This run uses the IHP SG13G2 PDK with a modified .lib file. The gates' delay, capacitance and power values were changed, so the results differ from those of the original IHP SG13G2. The other PDK files (.lef, .gds, wire RC) are unchanged.

### src/rtl/regbank_read_arbiter_if.sv
// Request/response bundle between the shared register-bank read port,
// its clients and the round-robin read arbiter.
interface regbank_read_arbiter_if #(
   parameter int NUM_REQ = 4,
   parameter int DATA_W  = 16,
   parameter int SEL_W   = 4
);
   localparam int ID_W = (NUM_REQ > 1) ? $clog2(NUM_REQ) : 1;

   logic [NUM_REQ-1:0]       req;
   logic [NUM_REQ*SEL_W-1:0] req_sel;
   logic [SEL_W-1:0]         mux_select;
   logic [DATA_W-1:0]        mux_data;
   logic [NUM_REQ-1:0]       gnt;
   logic                     busy;
   logic                     rsp_valid;
   logic [ID_W-1:0]          rsp_id;
   logic [DATA_W-1:0]        rsp_data;

   modport master (
      input  req,
      input  req_sel,
      input  mux_data,
      output mux_select,
      output gnt,
      output busy,
      output rsp_valid,
      output rsp_id,
      output rsp_data
   );

   modport slave (
      output req,
      output req_sel,
      output mux_data,
      input  mux_select,
      input  gnt,
      input  busy,
      input  rsp_valid,
      input  rsp_id,
      input  rsp_data
   );
endinterface

### src/rtl/regbank_read_arbiter.sv
// Round-robin arbiter sharing one 16:1 register-bank read mux among
// NUM_REQ requesters; three cycles per transaction (IDLE/SELECT/CAPTURE).
module regbank_read_arbiter #(
   parameter int NUM_REQ = 4,
   parameter int DATA_W  = 16,
   parameter int SEL_W   = 4
) (
   input  logic                  clk,
   input  logic                  rst_n,
   regbank_read_arbiter_if.master bus
);
   localparam int ID_W = (NUM_REQ > 1) ? $clog2(NUM_REQ) : 1;
   localparam int SW   = ID_W + 1;

   localparam logic [1:0] IDLE    = 2'b00;
   localparam logic [1:0] SELECT  = 2'b01;
   localparam logic [1:0] CAPTURE = 2'b10;

   localparam logic [NUM_REQ-1:0] GNT_ONE = NUM_REQ'(1);
   localparam logic [ID_W-1:0]    ID_LAST = ID_W'(NUM_REQ - 1);

   logic [1:0]         state_q, state_d;
   logic [ID_W-1:0]    rr_ptr_q, rr_ptr_d;
   logic [ID_W-1:0]    rsp_id_q, rsp_id_d;
   logic [NUM_REQ-1:0] gnt_q, gnt_d;
   logic [SEL_W-1:0]   mux_select_q, mux_select_d;
   logic [DATA_W-1:0]  rsp_data_q, rsp_data_d;
   logic               rsp_valid_q, rsp_valid_d;

   logic [ID_W-1:0]    win;
   logic [SW-1:0]      idx_sum;

   // Rotating-priority search: nearest set req bit at or above rr_ptr
   always_comb begin
      win     = '0;
      idx_sum = '0;
      for (int k = NUM_REQ - 1; k >= 0; k--) begin
         idx_sum = {1'b0, rr_ptr_q} + SW'(k);
         if (idx_sum >= SW'(NUM_REQ)) begin
            idx_sum = idx_sum - SW'(NUM_REQ);
         end
         if (bus.req[idx_sum[ID_W-1:0]]) begin
            win = idx_sum[ID_W-1:0];
         end
      end
   end

   // Transaction sequencing and next values of every registered output
   always_comb begin
      state_d      = state_q;
      rr_ptr_d     = rr_ptr_q;
      rsp_id_d     = rsp_id_q;
      gnt_d        = gnt_q;
      mux_select_d = mux_select_q;
      rsp_data_d   = rsp_data_q;
      rsp_valid_d  = 1'b0;
      case (state_q)
         IDLE: begin
            if (|bus.req) begin
               gnt_d        = GNT_ONE << win;
               mux_select_d = bus.req_sel[win*SEL_W +: SEL_W];
               rsp_id_d     = win;
               state_d      = SELECT;
            end
         end
         SELECT: begin
            rsp_data_d  = bus.mux_data;
            rsp_valid_d = 1'b1;
            rr_ptr_d    = (rsp_id_q == ID_LAST) ? '0
                                                : rsp_id_q + 1'b1;
            state_d     = CAPTURE;
         end
         CAPTURE: begin
            gnt_d   = '0;
            state_d = IDLE;
         end
         default: begin
            gnt_d   = '0;
            state_d = IDLE;
         end
      endcase
   end

   // State and output registers; reset aborts any transaction silently
   always_ff @(posedge clk) begin
      if (!rst_n) begin
         state_q      <= IDLE;
         rr_ptr_q     <= '0;
         rsp_id_q     <= '0;
         gnt_q        <= '0;
         mux_select_q <= '0;
         rsp_data_q   <= '0;
         rsp_valid_q  <= 1'b0;
      end else begin
         state_q      <= state_d;
         rr_ptr_q     <= rr_ptr_d;
         rsp_id_q     <= rsp_id_d;
         gnt_q        <= gnt_d;
         mux_select_q <= mux_select_d;
         rsp_data_q   <= rsp_data_d;
         rsp_valid_q  <= rsp_valid_d;
      end
   end

   assign bus.mux_select = mux_select_q;
   assign bus.gnt        = gnt_q;
   assign bus.busy       = (state_q != IDLE);
   assign bus.rsp_valid  = rsp_valid_q;
   assign bus.rsp_id     = rsp_id_q;
   assign bus.rsp_data   = rsp_data_q;
endmodule

### src/flat_wrapper.sv
// flat-port wrapper written by rule: the top's interface ports become plain ports
module regbank_read_arbiter_flat 
#(
   parameter int NUM_REQ = 4,
   parameter int DATA_W  = 16,
   parameter int SEL_W   = 4
)
  (clk, rst_n, bus_req, bus_req_sel, bus_mux_data, bus_mux_select, bus_gnt, bus_busy, bus_rsp_valid, bus_rsp_id, bus_rsp_data);
  regbank_read_arbiter_if #(.NUM_REQ(NUM_REQ), .DATA_W(DATA_W), .SEL_W(SEL_W)) bus_i ();
  input  logic clk;
  input  logic rst_n;
  input wire logic [$bits(bus_i.req)-1:0] bus_req;
  input wire logic [$bits(bus_i.req_sel)-1:0] bus_req_sel;
  input wire logic [$bits(bus_i.mux_data)-1:0] bus_mux_data;
  output wire logic [$bits(bus_i.mux_select)-1:0] bus_mux_select;
  output wire logic [$bits(bus_i.gnt)-1:0] bus_gnt;
  output wire logic [$bits(bus_i.busy)-1:0] bus_busy;
  output wire logic [$bits(bus_i.rsp_valid)-1:0] bus_rsp_valid;
  output wire logic [$bits(bus_i.rsp_id)-1:0] bus_rsp_id;
  output wire logic [$bits(bus_i.rsp_data)-1:0] bus_rsp_data;
  assign bus_i.req = bus_req;
  assign bus_i.req_sel = bus_req_sel;
  assign bus_i.mux_data = bus_mux_data;
  assign bus_mux_select = bus_i.mux_select;
  assign bus_gnt = bus_i.gnt;
  assign bus_busy = bus_i.busy;
  assign bus_rsp_valid = bus_i.rsp_valid;
  assign bus_rsp_id = bus_i.rsp_id;
  assign bus_rsp_data = bus_i.rsp_data;
  regbank_read_arbiter #(.NUM_REQ(NUM_REQ), .DATA_W(DATA_W), .SEL_W(SEL_W)) u_core (.clk(clk), .rst_n(rst_n), .bus(bus_i));
endmodule
### config.mk
export PLATFORM = ihp-sg13g2
export DESIGN_NAME = regbank_read_arbiter_flat
export DESIGN_NICKNAME = d
export VERILOG_FILES = /design/src/rtl/regbank_read_arbiter_if.sv /design/src/rtl/regbank_read_arbiter.sv /design/src/flat_wrapper.sv
export SDC_FILE = /design/constraint.sdc
export NUM_CORES = 1
export LEC_CHECK = 0
export BUFFER_PORTS_ARGS = -buffer_cell sg13g2_buf_2
export CAP_MARGIN = 20
export CORE_MARGIN = 24
export CORE_UTILIZATION = 45
export DETAILED_ROUTE_END_ITERATION = 6
export LIB_FILES = /design/modified/sg13g2_stdcell_typ_1p20V_25C.lib
export PLACE_DENSITY = 0.75
export REMOVE_ABC_BUFFERS = 1
export SYNTH_ARGS = -nofsm -noshare
export SYNTH_HDL_FRONTEND = slang
export SYNTH_SLANG_ARGS = --single-unit
### constraint.sdc
create_clock -name clk -period 2.85 [get_ports clk]
set_input_delay 0.1425 -clock clk [delete_from_list [all_inputs] [get_ports clk]]
set_output_delay 0.1425 -clock clk [all_outputs]
set_load 0.01 [all_outputs]
### ihp-sg13g2_excerpts/config.mk
# From ihp-sg13g2/config.mk (excerpt)
# The design's config.mk overrides what is set with ?=.
export DONT_USE_CELLS += \
sg13g2_lgcp_1 \
sg13g2_sighold \
sg13g2_slgcp_1 \
sg13g2_dfrbp_2
export MIN_ROUTING_LAYER    ?= Metal2
export MAX_ROUTING_LAYER    ?= Metal5
### ihp-sg13g2_excerpts/tech.lef
# From ihp-sg13g2/lef/sg13g2_tech.lef (excerpt)
LAYER Metal1
  TYPE ROUTING ;
  DIRECTION HORIZONTAL ;
  PITCH 0.42 ;
  WIDTH 0.16 ;
END Metal1
LAYER Metal2
  TYPE ROUTING ;
  DIRECTION VERTICAL ;
  PITCH 0.48 ;
  WIDTH 0.20 ;
END Metal2
LAYER Metal3
  TYPE ROUTING ;
  DIRECTION HORIZONTAL ;
  PITCH 0.42 ;
  WIDTH 0.20 ;
END Metal3
LAYER Metal4
  TYPE ROUTING ;
  DIRECTION VERTICAL ;
  PITCH 0.48 ;
  WIDTH 0.20 ;
END Metal4
LAYER Metal5
  TYPE ROUTING ;
  DIRECTION HORIZONTAL ;
  PITCH 0.42 ;
  WIDTH 0.20 ;
END Metal5
# From ihp-sg13g2/lef/sg13g2_stdcell.lef (excerpt)
SITE CoreSite
  CLASS CORE ;
  SIZE 0.48 BY 3.78 ;
END CoreSite
### ihp-sg13g2_excerpts/setRC.tcl
# From ihp-sg13g2/setRC.tcl (excerpt)
# Resistance in kohm and capacitance in pF, per um of wire. Final timing uses extracted values instead.
set_layer_rc -layer Metal2 -resistance 2.53519E-03 -capacitance 1.69121E-04
set_layer_rc -layer Metal3 -resistance 1.54329E-03 -capacitance 1.82832E-04
set_layer_rc -layer Metal4 -resistance 6.31424E-04 -capacitance 1.66454E-04
set_layer_rc -layer Metal5 -resistance 6.84051E-04 -capacitance 8.57431E-05
set_wire_rc -signal -resistance 2.07259E-03 -capacitance 1.73072E-04
set_wire_rc -clock -resistance 2.48603E-03 -capacitance 1.44812E-04
### ihp-sg13g2_excerpts/modified/cells.lib
/* modified .lib: these are not the original PDK's values */
/* Excerpt of the modified library that the flow read. Cells: for some kinds of gate, the type with
   the most instances after synthesis (run 1). Some cells of the worst setup path after synthesis
   (run 1) are included. Delay tables are given for some arcs of that path, cut to the rows and
   columns near its slews and loads. Where several tables fit an arc's edges, the slowest sets its
   delay; tables that set no delay on this path are left out. Further tables are examples, with
   their first few index points only. Everything else is left out. */
/* /design/modified/sg13g2_stdcell_typ_1p20V_25C.lib (modified) */
library (sg13g2_stdcell_typ_1p20V_25C) {
  delay_model : table_lookup;
  capacitive_load_unit (1,pf);
  leakage_power_unit : "1pW";
  time_unit : "1ns";
  voltage_unit : "1V";
  nom_voltage : 1.2;
  power_lut_template (POWER_7x7ds1) {
    variable_1 : input_transition_time;
    variable_2 : total_output_net_capacitance;
  }
  lu_table_template (TIMING_DELAY_7x7ds1) {
    variable_1 : input_net_transition;
    variable_2 : total_output_net_capacitance;
  }
  power_lut_template (passive_POWER_7x1ds1) {
    variable_1 : input_transition_time;
  }
  cell (sg13g2_a21oi_1) {
    area : 9.072;
    cell_leakage_power : 89.2921;
    pin (Y) {
      direction : "output";
      function : "!((A1*A2)+B1)";
      internal_power () {
        related_pin : "B1";
        rise_power (POWER_7x7ds1) {
          index_1 ("0.0186, 0.0966, 0.174");
          index_2 ("0.001, 0.0234");
          values ( \
            "0.00138901, 0.00166615", \
            "0.00135219, 0.00151201", \
            "0.00144758, 0.00146459" \
          );
        }
      }
    }
    pin (A1) {
      direction : "input";
      capacitance : 0.0030742;
    }
    pin (A2) {
      direction : "input";
      capacitance : 0.00311048;
    }
    pin (B1) {
      direction : "input";
      capacitance : 0.00293586;
    }
  }
  cell (sg13g2_a221oi_1) {
    area : 14.5152;
    pin (Y) {
      direction : "output";
      function : "!((A1*A2)+(B1*B2)+C1)";
      timing () {
        related_pin : "B2";
        timing_sense : negative_unate;
        timing_type : combinational;
        when : "(A1 * !A2 * B1 * !C1)";
        cell_rise (TIMING_DELAY_7x7ds1) {
          index_1 ("0.0186, 0.0966");
          index_2 ("0.001, 0.0234");
          values ( \
            "0.156711, 0.448074", \
            "0.19895, 0.492881" \
          );
        }
      }
    }
    pin (A1) {
      direction : "input";
      capacitance : 0.00302588;
    }
    pin (A2) {
      direction : "input";
      capacitance : 0.00306252;
    }
    pin (B1) {
      direction : "input";
      capacitance : 0.00298302;
    }
    pin (B2) {
      direction : "input";
      capacitance : 0.003081;
    }
    pin (C1) {
      direction : "input";
      capacitance : 0.00291302;
    }
  }
  cell (sg13g2_and2_1) {
    area : 9.072;
    cell_leakage_power : 100.455;
    pin (X) {
      direction : "output";
      function : "(A*B)";
      timing () {
        related_pin : "A";
        timing_sense : positive_unate;
        timing_type : combinational;
        cell_rise (TIMING_DELAY_7x7ds1) {
          index_1 ("0.0186, 0.0966, 0.174");
          index_2 ("0.001, 0.0234");
          values ( \
            "0.106739, 0.217482", \
            "0.158564, 0.270874", \
            "0.192574, 0.306214" \
          );
        }
      }
    }
    pin (A) {
      direction : "input";
      capacitance : 0.00259341;
    }
    pin (B) {
      direction : "input";
      capacitance : 0.00258684;
    }
  }
  cell (sg13g2_buf_1) {
    area : 7.2576;
    cell_leakage_power : 94.8726;
    pin (X) {
      direction : "output";
      function : "A";
    }
    pin (A) {
      direction : "input";
      capacitance : 0.00208232;
    }
  }
  cell (sg13g2_buf_4) {
    area : 14.5152;
    pin (X) {
      direction : "output";
      function : "A";
      timing () {
        related_pin : "A";
        timing_sense : positive_unate;
        timing_type : combinational;
        cell_rise (TIMING_DELAY_7x7ds1) {
          index_1 ("0.174, 0.3294");
          index_2 ("0.001, 0.0936");
          values ( \
            "0.14491, 0.225761", \
            "0.189736, 0.27606" \
          );
        }
      }
    }
    pin (A) {
      direction : "input";
      capacitance : 0.00340598;
    }
  }
  cell (sg13g2_dfrbpq_1) {
    area : 48.9888;
    cell_leakage_power : 449.254;
    pin (Q) {
      direction : "output";
      function : "IQ";
      timing () {
        related_pin : "CLK";
        timing_sense : non_unate;
        timing_type : rising_edge;
        cell_rise (TIMING_DELAY_7x7ds1) {
          index_1 ("0.0186, 0.0966");
          index_2 ("0.001, 0.0234, 0.039");
          values ( \
            "0.193827, 0.274729, 0.328441", \
            "0.240415, 0.32203, 0.375886" \
          );
        }
      }
    }
    pin (CLK) {
      direction : "input";
      capacitance : 0.00232653;
      internal_power () {
        rise_power (passive_POWER_7x1ds1) {
          index_1 ("0.0186, 0.0966");
          values ( \
            "0.00927931, 0.00895482" \
          );
        }
      }
    }
    pin (D) {
      direction : "input";
      capacitance : 0.00119248;
    }
    pin (RESET_B) {
      direction : "input";
      capacitance : 0.00427279;
    }
    ff (IQ,IQN) {
      clear : "RESET_B'";
      clocked_on : "CLK";
      next_state : "D";
    }
  }
  cell (sg13g2_inv_1) {
    area : 5.4432;
    cell_leakage_power : 35.9118;
    pin (Y) {
      direction : "output";
      function : "!(A)";
      timing () {
        related_pin : "A";
        timing_sense : negative_unate;
        timing_type : combinational;
        cell_rise (TIMING_DELAY_7x7ds1) {
          index_1 ("0.0186, 0.0966, 0.174");
          index_2 ("0.001, 0.0234, 0.039");
          values ( \
            "0.0341374, 0.140929, 0.212707", \
            "0.0661234, 0.211449, 0.286088", \
            "0.0821024, 0.26731, 0.350653" \
          );
        }
      }
    }
    pin (A) {
      direction : "input";
      capacitance : 0.00209324;
    }
  }
  cell (sg13g2_mux2_1) {
    area : 18.144;
    pin (X) {
      direction : "output";
      function : "(!S*A0)+(S*A1)";
      timing () {
        related_pin : "S";
        timing_sense : negative_unate;
        timing_type : combinational;
        when : "(A0 * !A1)";
        cell_fall (TIMING_DELAY_7x7ds1) {
          index_1 ("0.0186, 0.0966");
          index_2 ("0.001, 0.0234");
          values ( \
            "0.206524, 0.304979", \
            "0.256268, 0.354616" \
          );
        }
      }
    }
    pin (A0) {
      direction : "input";
      capacitance : 0.00255811;
    }
    pin (A1) {
      direction : "input";
      capacitance : 0.00265384;
    }
    pin (S) {
      direction : "input";
      capacitance : 0.00464629;
    }
  }
  cell (sg13g2_mux2_2) {
    area : 19.9584;
    cell_leakage_power : 315.478;
    pin (X) {
      direction : "output";
      function : "(!S*A0)+(S*A1)";
      timing () {
        related_pin : "S";
        timing_sense : negative_unate;
        timing_type : combinational;
        when : "(A0 * !A1)";
        cell_fall (TIMING_DELAY_7x7ds1) {
          index_1 ("0.0186, 0.0966");
          index_2 ("0.001, 0.0468");
          values ( \
            "0.23834, 0.355445", \
            "0.288042, 0.405523" \
          );
        }
      }
    }
    pin (A0) {
      direction : "input";
      capacitance : 0.00255031;
    }
    pin (A1) {
      direction : "input";
      capacitance : 0.00264525;
    }
    pin (S) {
      direction : "input";
      capacitance : 0.00463881;
    }
  }
  cell (sg13g2_nand2_1) {
    area : 7.2576;
    cell_leakage_power : 93.4324;
    pin (Y) {
      direction : "output";
      function : "!(A*B)";
      timing () {
        related_pin : "A";
        timing_sense : negative_unate;
        timing_type : combinational;
        cell_rise (TIMING_DELAY_7x7ds1) {
          index_1 ("0.0186, 0.0966");
          index_2 ("0.001, 0.0234");
          values ( \
            "0.0347585, 0.132896", \
            "0.0668696, 0.198155" \
          );
        }
      }
      internal_power () {
        related_pin : "B";
        rise_power (POWER_7x7ds1) {
          index_1 ("0.0186, 0.0966, 0.174");
          index_2 ("0.001, 0.0234");
          values ( \
            "0.0012468, 0.0013411", \
            "0.00114929, 0.00125409", \
            "0.00122365, 0.00121467" \
          );
        }
      }
    }
    pin (A) {
      direction : "input";
      capacitance : 0.00219331;
    }
    pin (B) {
      direction : "input";
      capacitance : 0.00226337;
    }
  }
  cell (sg13g2_nor2_1) {
    area : 7.2576;
    cell_leakage_power : 68.8265;
    pin (Y) {
      direction : "output";
      function : "!(A+B)";
      timing () {
        related_pin : "A";
        timing_sense : negative_unate;
        timing_type : combinational;
        cell_rise (TIMING_DELAY_7x7ds1) {
          index_1 ("0.0186, 0.0966, 0.174");
          index_2 ("0.001, 0.0234, 0.039");
          values ( \
            "0.0574686, 0.236896, 0.359894", \
            "0.0898865, 0.279535, 0.402946", \
            "0.107501, 0.316739, 0.441724" \
          );
        }
      }
    }
    pin (A) {
      direction : "input";
      capacitance : 0.00322312;
    }
    pin (B) {
      direction : "input";
      capacitance : 0.0030942;
    }
  }
  cell (sg13g2_o21ai_1) {
    area : 9.072;
    cell_leakage_power : 93.7136;
    pin (Y) {
      direction : "output";
      function : "!((A1+A2)*B1)";
      timing () {
        related_pin : "A1";
        timing_sense : negative_unate;
        timing_type : combinational;
        cell_rise (TIMING_DELAY_7x7ds1) {
          index_1 ("0.0186, 0.0966");
          index_2 ("0.001, 0.0234, 0.039");
          values ( \
            "0.119646, 0.400292, 0.592461", \
            "0.170673, 0.458297, 0.650973" \
          );
        }
      }
    }
    pin (A1) {
      direction : "input";
      capacitance : 0.00242752;
    }
    pin (A2) {
      direction : "input";
      capacitance : 0.00240523;
    }
    pin (B1) {
      direction : "input";
      capacitance : 0.00231093;
    }
  }
  cell (sg13g2_or2_1) {
    area : 9.072;
    cell_leakage_power : 103.406;
    pin (X) {
      direction : "output";
      function : "(A+B)";
      timing () {
        related_pin : "A";
        timing_sense : positive_unate;
        timing_type : combinational;
        cell_rise (TIMING_DELAY_7x7ds1) {
          index_1 ("0.0186, 0.0966, 0.174");
          index_2 ("0.001, 0.0234");
          values ( \
            "0.076095, 0.16516", \
            "0.126266, 0.216038", \
            "0.158621, 0.249566" \
          );
        }
      }
    }
    pin (A) {
      direction : "input";
      capacitance : 0.00214781;
    }
    pin (B) {
      direction : "input";
      capacitance : 0.00199849;
    }
  }
  cell (sg13g2_tiehi) {
    area : 7.2576;
    cell_leakage_power : 36.001;
    pin (L_HI) {
      direction : "output";
      function : "1";
    }
  }
  cell (sg13g2_xnor2_1) {
    area : 14.5152;
    cell_leakage_power : 179.186;
    pin (Y) {
      direction : "output";
      function : "!(A^B)";
      timing () {
        related_pin : "A";
        timing_sense : non_unate;
        timing_type : combinational;
        cell_rise (TIMING_DELAY_7x7ds1) {
          index_1 ("0.0186, 0.0966, 0.174");
          index_2 ("0.001, 0.0234, 0.039");
          values ( \
            "0.0723468, 0.247932, 0.367542", \
            "0.108977, 0.290715, 0.410809", \
            "0.131733, 0.327668, 0.448799" \
          );
        }
      }
    }
    pin (A) {
      direction : "input";
      capacitance : 0.00466609;
    }
    pin (B) {
      direction : "input";
      capacitance : 0.0042233;
    }
  }
}
(results with the modified .lib)
---- Word-level counts from Yosys, hierarchy flattened ----
Cells that the tools add are included.
word-level totals
  word-level logic and storage cells ...... 56
  input bits .............................. 38
  register bits after elaboration ......... 31
  output and inout bits ................... 28
operators by class
  eq/ne operators ......................... 3
  shift operators ......................... 2
  multiplexer cells ....................... 22
  $lt $le $gt $ge ......................... 8
  reductions and logical operators ........ 5
  bitwise logic cells ..................... 1
  add/subtract/negate cells ............... 8
operator list
  kind                                                                    number
  2-bit two-way mux                                                       10
  16-bit by 5-bit indexed part select with 4-bit output                   1
  2-bit by 3-bit < comparator with 1-bit output (second input constant)   4
  3-bit >= comparator (second input constant)                             3
  1-bit binary-select mux with 2-bit select                               4
  4-bit one-hot mux with 2 select lines                                   1
  2-bit by 1-bit subtractor with 2-bit output (second input constant)     4
  2-bit by 2-bit adder with 3-bit output (second input constant)          2
  1-bit two-way mux                                                       5
  4-bit two-way mux                                                       1
  2-bit one-hot mux with 2 select lines                                   1
  2-bit AND reduction                                                     2
  4-bit OR reduction                                                      1
  1-bit by 2-bit << shifter with 4-bit output (first input constant)      1
  2-bit by 1-bit adder with 3-bit output (second input constant)          1
  2-bit by 3-bit >= comparator with 1-bit output (second input constant)  1
  2-bit by 1-bit adder with 2-bit output (second input constant)          1
  2-bit by 1-bit equality test with 1-bit output (second input constant)  1
  2-bit equality test (second input constant)                             1
  2-bit logical NOT                                                       1
  2-bit by 1-bit != test with 1-bit output (second input constant)        1
  2-bit nonzero test                                                      1
  1-bit inverter                                                          1

---- Longest topological paths before layout ----
Gate-level depths: netlist (run 1).
  depth in word-level cells ............... 12
  gate-level depth with buffers ........... 6
  depth with buffers taken out ............ 5

---- Worst setup path before layout (run 1) ----
OpenSTA, ideal clock, no wires.
  path type ............................... flip-flop to flip-flop
  from .................................... register u_core.rr_ptr_q[1]
  to ...................................... register u_core.mux_select_q[1] (netlist: u_core.bus.mux_select[1])
  slack ................................... 1.231 ns
  data required time ...................... 2.663 ns
  library setup time ...................... 0.187 ns
  cell stages (with the launch flop) ...... 6
  clock period less this slack ............ 1.619 ns
  buffers on the path ..................... 1
  data arrival time ....................... 1.433 ns
  cell sequence ........................... dfrbpq_1 > mux2_1 > a221oi_1 > buf_4 > mux2_2 > a221oi_1
between the ends
  word-level cells in the longest chain between the ends .. 10
  elaborated cells on any way between the ends .. 28
  classes of those cells .................. add/sub: 7; order compare: 4; shift: 1; mux: 16
ends and longest elaborated chain
  what                                                                                       RTL line                                                RTL
  start, declared                                                                            regbank_read_arbiter.sv:23                              logic [ID_W-1:0] rr_ptr_q, rr_ptr_d;
  start signal, assigned                                                                     regbank_read_arbiter.sv:96                              rr_ptr_q <= rr_ptr_d;
  2-bit by 2-bit adder with 3-bit output                                                     regbank_read_arbiter.sv:38                              idx_sum = {1'b0, rr_ptr_q} + SW'(k);
  3-bit >= comparator / 2-bit by 1-bit subtractor with 2-bit output (equally long branches)  regbank_read_arbiter.sv:39, regbank_read_arbiter.sv:40
  2-bit two-way mux                                                                          regbank_read_arbiter.sv:39                              if (idx_sum >= SW'(NUM_REQ)) begin
  1-bit binary-select mux with 2-bit select                                                  regbank_read_arbiter.sv:42                              if (bus.req[idx_sum[ID_W-1:0]]) begin
  1-bit two-way mux (implied by the code)                                                    regbank_read_arbiter.sv:42
  2-bit two-way mux (3 in a row)                                                             regbank_read_arbiter.sv:42
  2-bit two-way mux (*)                                                                      regbank_read_arbiter.sv:42
  16-bit by 5-bit indexed part select with 4-bit output (*)                                  regbank_read_arbiter.sv:61                              mux_select_d = bus.req_sel[win*SEL_W +: SEL_W];
  end signal, assigned                                                                       regbank_read_arbiter.sv:99                              mux_select_q <= mux_select_d;
  end, declared                                                                              regbank_read_arbiter.sv:26                              logic [SEL_W-1:0] mux_select_q, mux_select_d;
Mark *: on every way between the ends. The rest lies on a longest branch, timed or not. The select of a mux whose other input is x is not followed.
A chain may end at the register's enable or synchronous reset.

---- Final worst setup path (run 1) ----
  from .................................... register u_core.rr_ptr_q[1]
  to ...................................... register u_core.mux_select_q[0] (netlist: u_core.bus.mux_select[0])
Same word-level chain as after synthesis.

---- Use of the excerpt's cells after synthesis (run 1) ----
instances and area
  cell type        number  total area (um2)
  dfrbpq_1         31      1518.7
  nand2_1          24      174.2
  inv_1            20      108.9
  a21oi_1          19      172.4
  o21ai_1          11      99.8
  nor2_1           10      72.6
  a221oi_1         6       87.1
  buf_1            6       43.5
  mux2_2           5       99.8
  mux2_1           4       72.6
  and2_1           3       27.2
  or2_1            3       27.2
  buf_4            1       14.5
  xnor2_1          1       14.5
  tiehi            1       7.3
  other types (5)  24      219.5
  total            169     2759.7

---- Cell delays on the worst setup path before layout (run 1) ----
OpenSTA, ideal clock, no wires.
start of the path
  path type ............................... flip-flop to flip-flop
  clock arrival at the launching flip-flop .. 0.0000 ns
arc by arc
  cell type  timing arc  edge in and out  input transition (ns)  fanout  load capacitance (pF)  arc delay (ns)
  dfrbpq_1   CLK->Q      rise->rise       0.0000                 5       0.0149                 0.2328
  mux2_1     S->X        rise->fall       0.0875                 1       0.0030                 0.2593
  a221oi_1   A2->Y       fall->rise       0.0519                 2       0.0082                 0.2864
  buf_4      A->X        rise->rise       0.2504                 10      0.0399                 0.2021
  mux2_2     S->X        rise->fall       0.0658                 1       0.0030                 0.2736
  a221oi_1   B2->Y       fall->rise       0.0546                 1       0.0012                 0.1786
end of the path
  data arrival time ....................... 1.4328 ns
  data required time ...................... 2.6635 ns
  slack ................................... 1.2306 ns

(results with the modified .lib)
==> results of run 1 <==
[layout make-up]
type                       count  area [um^2]
timing repair buffer          75          662
clock buffer                  10          140
tie                           31          225
multi-input combinational    109         1060
sequential                    31         1520
inverter                      20          109
fill                         325         2200
[sequential cells by signal, summed over array words and instances, names as in the netlist]
signal	cells
u_core.bus.rsp_data	16
u_core.bus.rsp_valid	1
u_core.state_q	2
u_core.bus.gnt	4
u_core.bus.rsp_id	2
u_core.bus.mux_select	4
u_core.rr_ptr_q	2
[worst max-delay path: cells and delay by family (launching register included)]
kind	cells	cell delay [ns]
buf+inv	2	0.38
mux	2	0.57
flops	1	0.27
compound gates	2	0.45
[cells by family (layout without fill, tap and decap cells)]
group / after synthesis / after routing / share of synthesized area (%)
AO/OA/AOI/OAI: 36 / 36 / 13.0
XOR/XNOR: 1 / 1 / 0.526
flip-flops: 31 / 31 / 55.0
AND/OR/NAND/NOR: 63 / 63 / 18.5
other: 1 / 31 / 0.263
buffers and inverters: 28 / 105 / 6.38
multiplexers: 9 / 9 / 6.25
[report_power, final]
group          total [uW]  internal, uW  switching (uW)
clock                 208           117            91.2
sequential            544           533            11.1
combinational         130          61.7            68.0
total                 882           712             170
[worst max path at each step]
| stage | from | to | slack [ns] | cells after the start |
|---|---|---|---|---|
| final | u_core.rr_ptr_q[1] | u_core.bus.mux_select[0] | 0.99 | 6 |
| after CTS | u_core.rr_ptr_q[1] | u_core.bus.mux_select[0] | 1.00 | 6 |
| after global placement | u_core.rr_ptr_q[1] | u_core.bus.mux_select[1] | 1.08 | 6 |
| after detailed placement | u_core.rr_ptr_q[1] | u_core.bus.mux_select[0] | 1.01 | 6 |
| after global routing | u_core.rr_ptr_q[1] | u_core.bus.mux_select[0] | 0.83 | 6 |
| after floorplan | u_core.rr_ptr_q[1] | u_core.bus.mux_select[2] | 0.73 | 4 |
[layout by cell type, fill, tap and decap left out, types with 10 or more instances in the layout]
master           synthesis  final
sg13g2_buf_1             6     10
sg13g2_inv_1            20     20
sg13g2_tiehi             1     31
sg13g2_nand2b_1         18     18
sg13g2_nand2_1          24     24
sg13g2_a21oi_1          19     19
sg13g2_dfrbpq_1         31     31
sg13g2_nor2_1           10     10
sg13g2_o21ai_1          11     11
sg13g2_buf_2             1     66
[per-layer routing]
metal | routed length, um | up-vias | global-route usage, %
Metal5 | 0 | - | 0
Metal4 | 38 | 0 | 0
Metal3 | 2250 | 11 | 7.06
Metal2 | 3550 | 563 | 14.6
Metal1 | - | 756 | -
[metrics by stage]
stage               total power, uW  instances  setup WS (ns)  hold slack [ns]  cell area (um^2)
floorplan                       620        191          0.727            0.270              2910
global placement                678        266           1.08            0.368              3570
detailed placement              681        266           1.01            0.374              3570
CTS                             892        276           1.00            0.139              3710
global route                    926        276          0.828            0.136              3710
finish                          882        276          0.988            0.148              3710
==> results by group, run 1 <==
Run status
  – Run status: completed

STA
  – Max-fanout violation count: 0
  – Final min period: 1.86 ns
  – Summed negative setup slack over all endpoints: 0 ns
  – Remaining max-slew budget at the tightest pin: 79.7%
  – Pin slew with the least headroom to its limit: 0.509 ns
  – Top achievable clock speed: 0.537 GHz
  – Final hold vios: 0
  – Final count of negative-setup-slack endpoints: 0
  – Unrepaired setup endpoints after global routing: no
  – Skew final: 0.00233 ns
  – Crit share post-route: 65.3%
  – Number of pins with negative max-slew slack in the final report: 0

Power
  – Total leakage power: 0.107 uW
  – Power per cell area: 238 nW/um^2
  – Peak VDD IR: 2220 uV

Synth
  – Commonest register cell after synthesis: sg13g2_dfrbpq_1
  – Count of synthesis-stage warnings from yosys: 1
  – Total of flip-flops plus latches after synthesis: 31
  – Post-synthesis cell type with the largest combined area: sg13g2_dfrbpq_1
  – Fraction of post-synthesis cell area in the top cell type by area: 55.0%
  – Count of cell types in the netlist: 20
  – Total standard cell area after synthesis: 2760 um^2
  – Cell types occupying the most area after synthesis: sg13g2_dfrbpq_1, sg13g2_nand2_1, sg13g2_a21oi_1
  – Ranking of synthesized cells by instance count: sg13g2_dfrbpq_1, sg13g2_nand2_1, sg13g2_inv_1
  – Avg Cell Area, Syn: 16.3 um^2
  – Synthesized instance count: 169
  – Most repeated cell in the gate-level netlist after synthesis: sg13g2_dfrbpq_1
  – Sequential area share after synthesis: 55.0%

Floorplan
  – FP Rows: 20
  – Die width: 126 um
  – Number of I/O pins: 66
  – Die H: 126 um
  – Core footprint: 5910 um^2
  – Initial core utilization: 46.7%
  – Die area: 16000 um^2
  – Number of tapcells: 0

Routing
  – Total routed wirelength: 5840 um
  – Detailed-route DRC error count: 0
  – First-pass DRT Iterations: 4
  – DRC violation total after the first TritonRoute iteration: 50
  – Via Count: 1330
  – Wirelength per Cell: 21.2 um
  – Vias per inst: 4.82
  – ANT nets after route: 0

Setup path
  – Type of the worst setup path: register to register
  – R2R setup slack: 0.99 ns
  – Length in cells of the worst reg-to-reg path: 6
  – Capturing element type of the critical path: register
  – Largest incremental delay on the critical path: 0.29 ns
  – Maximum fanout along the worst path: 7
  – Slowest CP cell: sg13g2_mux2_1
  – CP Cell Sequence: mux2_1 -> a221oi_1 -> buf_1 -> buf_1 -> mux2_1 -> a221oi_1
  – Data arrival time of the worst path: 1.89 ns
  – Required arrival time at the worst endpoint: 2.88 ns
  – Worst setup SP type: register
  – Worst reg2reg path startpoint: u_core.rr_ptr_q[1]
  – Worst reg2reg endpoint: u_core.bus.mux_select[0]

Worst hold path
  – Start point of the worst min-delay path: bus_mux_data[10]
  – Number of cells traversed by the worst hold path: 3
  – Min-delay worst type: input port to register
  – Endpoint with the worst hold slack: u_core.bus.rsp_data[10]

CTS
  – Clock Latency Late Sink: 0.22 ns
  – Clk sinks: 31
  – Quantity of hold-fixing buffers added after cts: 0
  – Clock transition time at the flip-flop clock pins of the worst setup and hold paths: 0.04 ns
  – Post-CTS setup buffer count: 0
  – Total clock buffers created by CTS: 9
  – Total of cells resized after clock tree synthesis: 0
  – Clock H-tree levels: 3
  – Root cell of the clock tree: sg13g2_buf_4
  – Max Buffers Root-to-Sink: 2
  – TritonCTS clock tree: built

GRT
  – Global-route wire length before repair: 8740 um
  – Pin count of the biggest net entering global routing: 9
  – Number of global-route vias before repair: 1348
  – GRT Overall Usage: 5.19%
  – Initial antenna violation count: 0
  – Residual overflow from global routing: 0

Final layout
  – # nets final: 315
  – Post-Route Utilization: 62.8%
  – Area delta synth->final: 34.5%
  – ANT cells: 0
  – Ratio of cells with drive above 1 in the final layout: 29.0%

Placed design
  – Global placer's final weighted congestion: 0.503
  – Post-detail-place hpwl: 4820 um
  – Port Buffers: 65

Job
  – Count of maximum capacitance violations: 0
(Power assumes the default switching activity.)
==> run 2: changes to the inputs <==
- clock period: 2.85 -> 1.95 ns (I/O delays scaled with it)
(results with the modified .lib)
==> run 2 against run 1 <==
Final cell count increased by 0.36%. Combinational power increased by 49%. Global-route usage increased by 0.17 points. Non-clock buffer count increased by 1. Total power increased by 47%. Final area increased by 0.24%. Routed wire length increased by 4.0%. Critical path depth decreased by 1. Clock power increased by 47%. Register-to-register slack got worse by 0.80 ns. Clock skew increased by 0.0035 ns. Largest cell class unchanged. Highest routed layer unchanged.
==> results by group, run 2 (same netlist as run 1, synthesis figures left out) <==
STA
  – Remaining max-slew budget at the tightest pin: 86.5% (+6.8 points)
  – Worst Setup Slack, final: 0.188 ns (-0.800 ns)
  – Final hold vios: 0 (unchanged)
  – Pin slew with the least headroom to its limit: 0.339 ns (-0.170 ns)
  – Summed negative setup slack over all endpoints: 0 ns (unchanged)
  – Number of pins with negative max-slew slack in the final report: 0 (unchanged)
  – Final count of negative-setup-slack endpoints: 0 (unchanged)
  – Skew final: 0.00580 ns (+0.00346 ns)
  – Fin Hold WS: 0.103 ns (-0.0452 ns)
  – Final min period: 1.76 ns (-0.100 ns)
  – Top achievable clock speed: 0.568 GHz (+5.7%)
  – Crit share post-route: 90.3% (+25 points)
  – Max-fanout violation count: 0 (unchanged)
  – Unrepaired setup endpoints after global routing: no

Final layout
  – Area delta synth->final: 34.8%
  – Number of flip-flops under the largest register name: 16 (unchanged)
  – Most common library cell in the layout ignoring fill and taps: sg13g2_buf_2
  – Post-Layout Cell Count: 277 (+0.36%)
  – # nets final: 316 (+0.32%)
  – Ratio of cells with drive above 1 in the final layout: 29.2% (+0.26 points)
  – ANT cells: 0 (unchanged)
  – Top library cells by usage in the layout, fill and taps aside: sg13g2_buf_2, sg13g2_dfrbpq_1, sg13g2_tiehi, sg13g2_nand2_1, sg13g2_inv_1

Placed design
  – Global placer's final weighted congestion: 0.507 (+0.79%)
  – Port Buffers: 65 (unchanged)
  – Worst slack, placed: 0.147 ns (-0.863 ns)
  – Post-detail-place hpwl: 5090 um (+5.6%)
  – Placed instance count: 267 (+0.38%)

Setup path
  – Buffers & Inverters on Critical Path: 1 (-1)
  – Maximum fanout along the worst path: 6 (-1)
  – Capturing element type of the critical path: register
  – Largest incremental delay on the critical path: 0.28 ns (about the same)
  – Worst setup SP type: register
  – Family with the most delay on the worst path: multiplexers
  – Required arrival time at the worst endpoint: 1.95 ns (-0.93 ns)
  – Type of the worst setup path: register to register
  – Data arrival time of the worst path: 1.76 ns (-0.13 ns)
  – CP Cell Sequence: mux2_1 -> a221oi_1 -> buf_2 -> mux2_1 -> a221oi_1
  – Slowest CP cell: sg13g2_dfrbpq_1

CTS
  – Clock Latency Late Sink: 0.22 ns (about the same)
  – Max Buffers Root-to-Sink: 2 (unchanged)
  – TritonCTS clock tree: built
  – Total clock buffers created by CTS: 9 (unchanged)
  – Quantity of hold-fixing buffers added after cts: 0 (unchanged)
  – Clock transition time at the flip-flop clock pins of the worst setup and hold paths: 0.04 ns (about the same)
  – Post-CTS setup buffer count: 0 (unchanged)
  – Root cell of the clock tree: sg13g2_buf_4
  – Clock H-tree levels: 3 (unchanged)
  – Clk sinks: 31 (unchanged)

Routing
  – Detail Route Metal3 WL: 2270 um (+0.89%)
  – Detail Route Metal4 WL: 67 um (+76%)
  – Via Count: 1352 (+1.7%)
  – ANT nets after route: 0 (unchanged)
  – Detailed-route DRC error count: 0 (unchanged)
  – Highest metal layer used by the detailed router: Metal4
  – Wirelength per Cell: 21.9 um (+3.6%)
  – DRC violation total after the first TritonRoute iteration: 106 (+110%)
  – First-pass DRT Iterations: 4 (unchanged)
  – Wire length on Metal2: 3740 um (+5.1%)
  – Total routed wirelength: 6070 um (+4.0%)
  – Vias per inst: 4.88 (+1.3%)

GRT
  – Initial antenna violation count: 0 (unchanged)
  – GRT Overall Usage: 5.36% (+0.17 points)
  – Pin count of the biggest net entering global routing: 9 (unchanged)
  – Number of global-route vias before repair: 1427 (+5.9%)
  – Residual overflow from global routing: 0 (unchanged)
  – Global-route wire length before repair: 9200 um (+5.3%)

Floorplan
  – Core footprint: 5910 um^2 (unchanged)
  – Number of tapcells: 0 (unchanged)
  – Initial core utilization: 46.7% (unchanged)
  – Die width: 126 um (unchanged)
  – Die area: 16000 um^2 (unchanged)
  – Number of I/O pins: 66 (unchanged)
  – Die H: 126 um (unchanged)
  – FP Rows: 20 (unchanged)

Job
  – Count of maximum capacitance violations: 0 (unchanged)

Power
  – Total leakage power: 0.105 uW (-1.5%)
  – Peak VDD IR: 2800 uV (+26%)
  – Power per cell area: 348 nW/um^2 (+47%)

Worst hold path
  – Min-delay worst type: input port to register

Run status
  – Run status: completed
## run 2: cell count changes in the layout (fill, tap and decap cells not counted), sizes merged
cell	change
buf	+1
## run 2: area by class of cell
type	count	area [um^2]
multi-input combinational	109	1060
tie	31	225
timing repair buffer	76	671
sequential	31	1520
fill	333	2190
inverter	20	109
clock buffer	10	140
## run 2: power by group
group / internal (uW) / switching, uW / total, uW
registers: 779 / 16.7 / 796
clock network: 171 / 135 / 306
logic: 91.4 / 103 / 194
## run 2: worst paths after layout
kind | from | endpoint | slack, ns | depth (start not counted)
setup reg to reg | u_core.rr_ptr_q[1] | u_core.bus.mux_select[3] | 0.19 | 5
hold reg to reg | u_core.bus.gnt[1] | u_core.bus.gnt[1] | 0.40 | 2
setup / recovery | u_core.rr_ptr_q[1] | u_core.bus.mux_select[3] | 0.19 | 5
hold / removal | bus_mux_data[10] | u_core.bus.rsp_data[10] | 0.10 | 3
## run 2: stage by stage
step | util [%] | cell area [um^2] | total power, uW
after global placement | 60.5 | 3580 | 991
final | 62.9 | 3720 | 1300
after detailed placement | 60.5 | 3580 | 999
after global routing | 62.9 | 3720 | 1360
after floorplan | - | 2910 | 906
after CTS | 62.9 | 3720 | 1300
## run 2: worst register-to-register path: cells and delay by family, from the launching register on
family	cells	stage delay, ns
DFF	1	0.28
muxes	2	0.56
buffers and inverters	1	0.18
AOI/OAI and AO/OA	2	0.53
## run 2: routing by layer
layer / track usage (%) / up-vias
Metal5: 0 / -
Metal4: 0 / 0
Metal3: 7.33 / 20
Metal2: 15.1 / 576
Metal1: - / 756
## run 2: timing repair
item,in CTS,in global routing
resized for setup,0,1
hold endpoints to repair,0,0
endpoints found under the setup margin,0,1
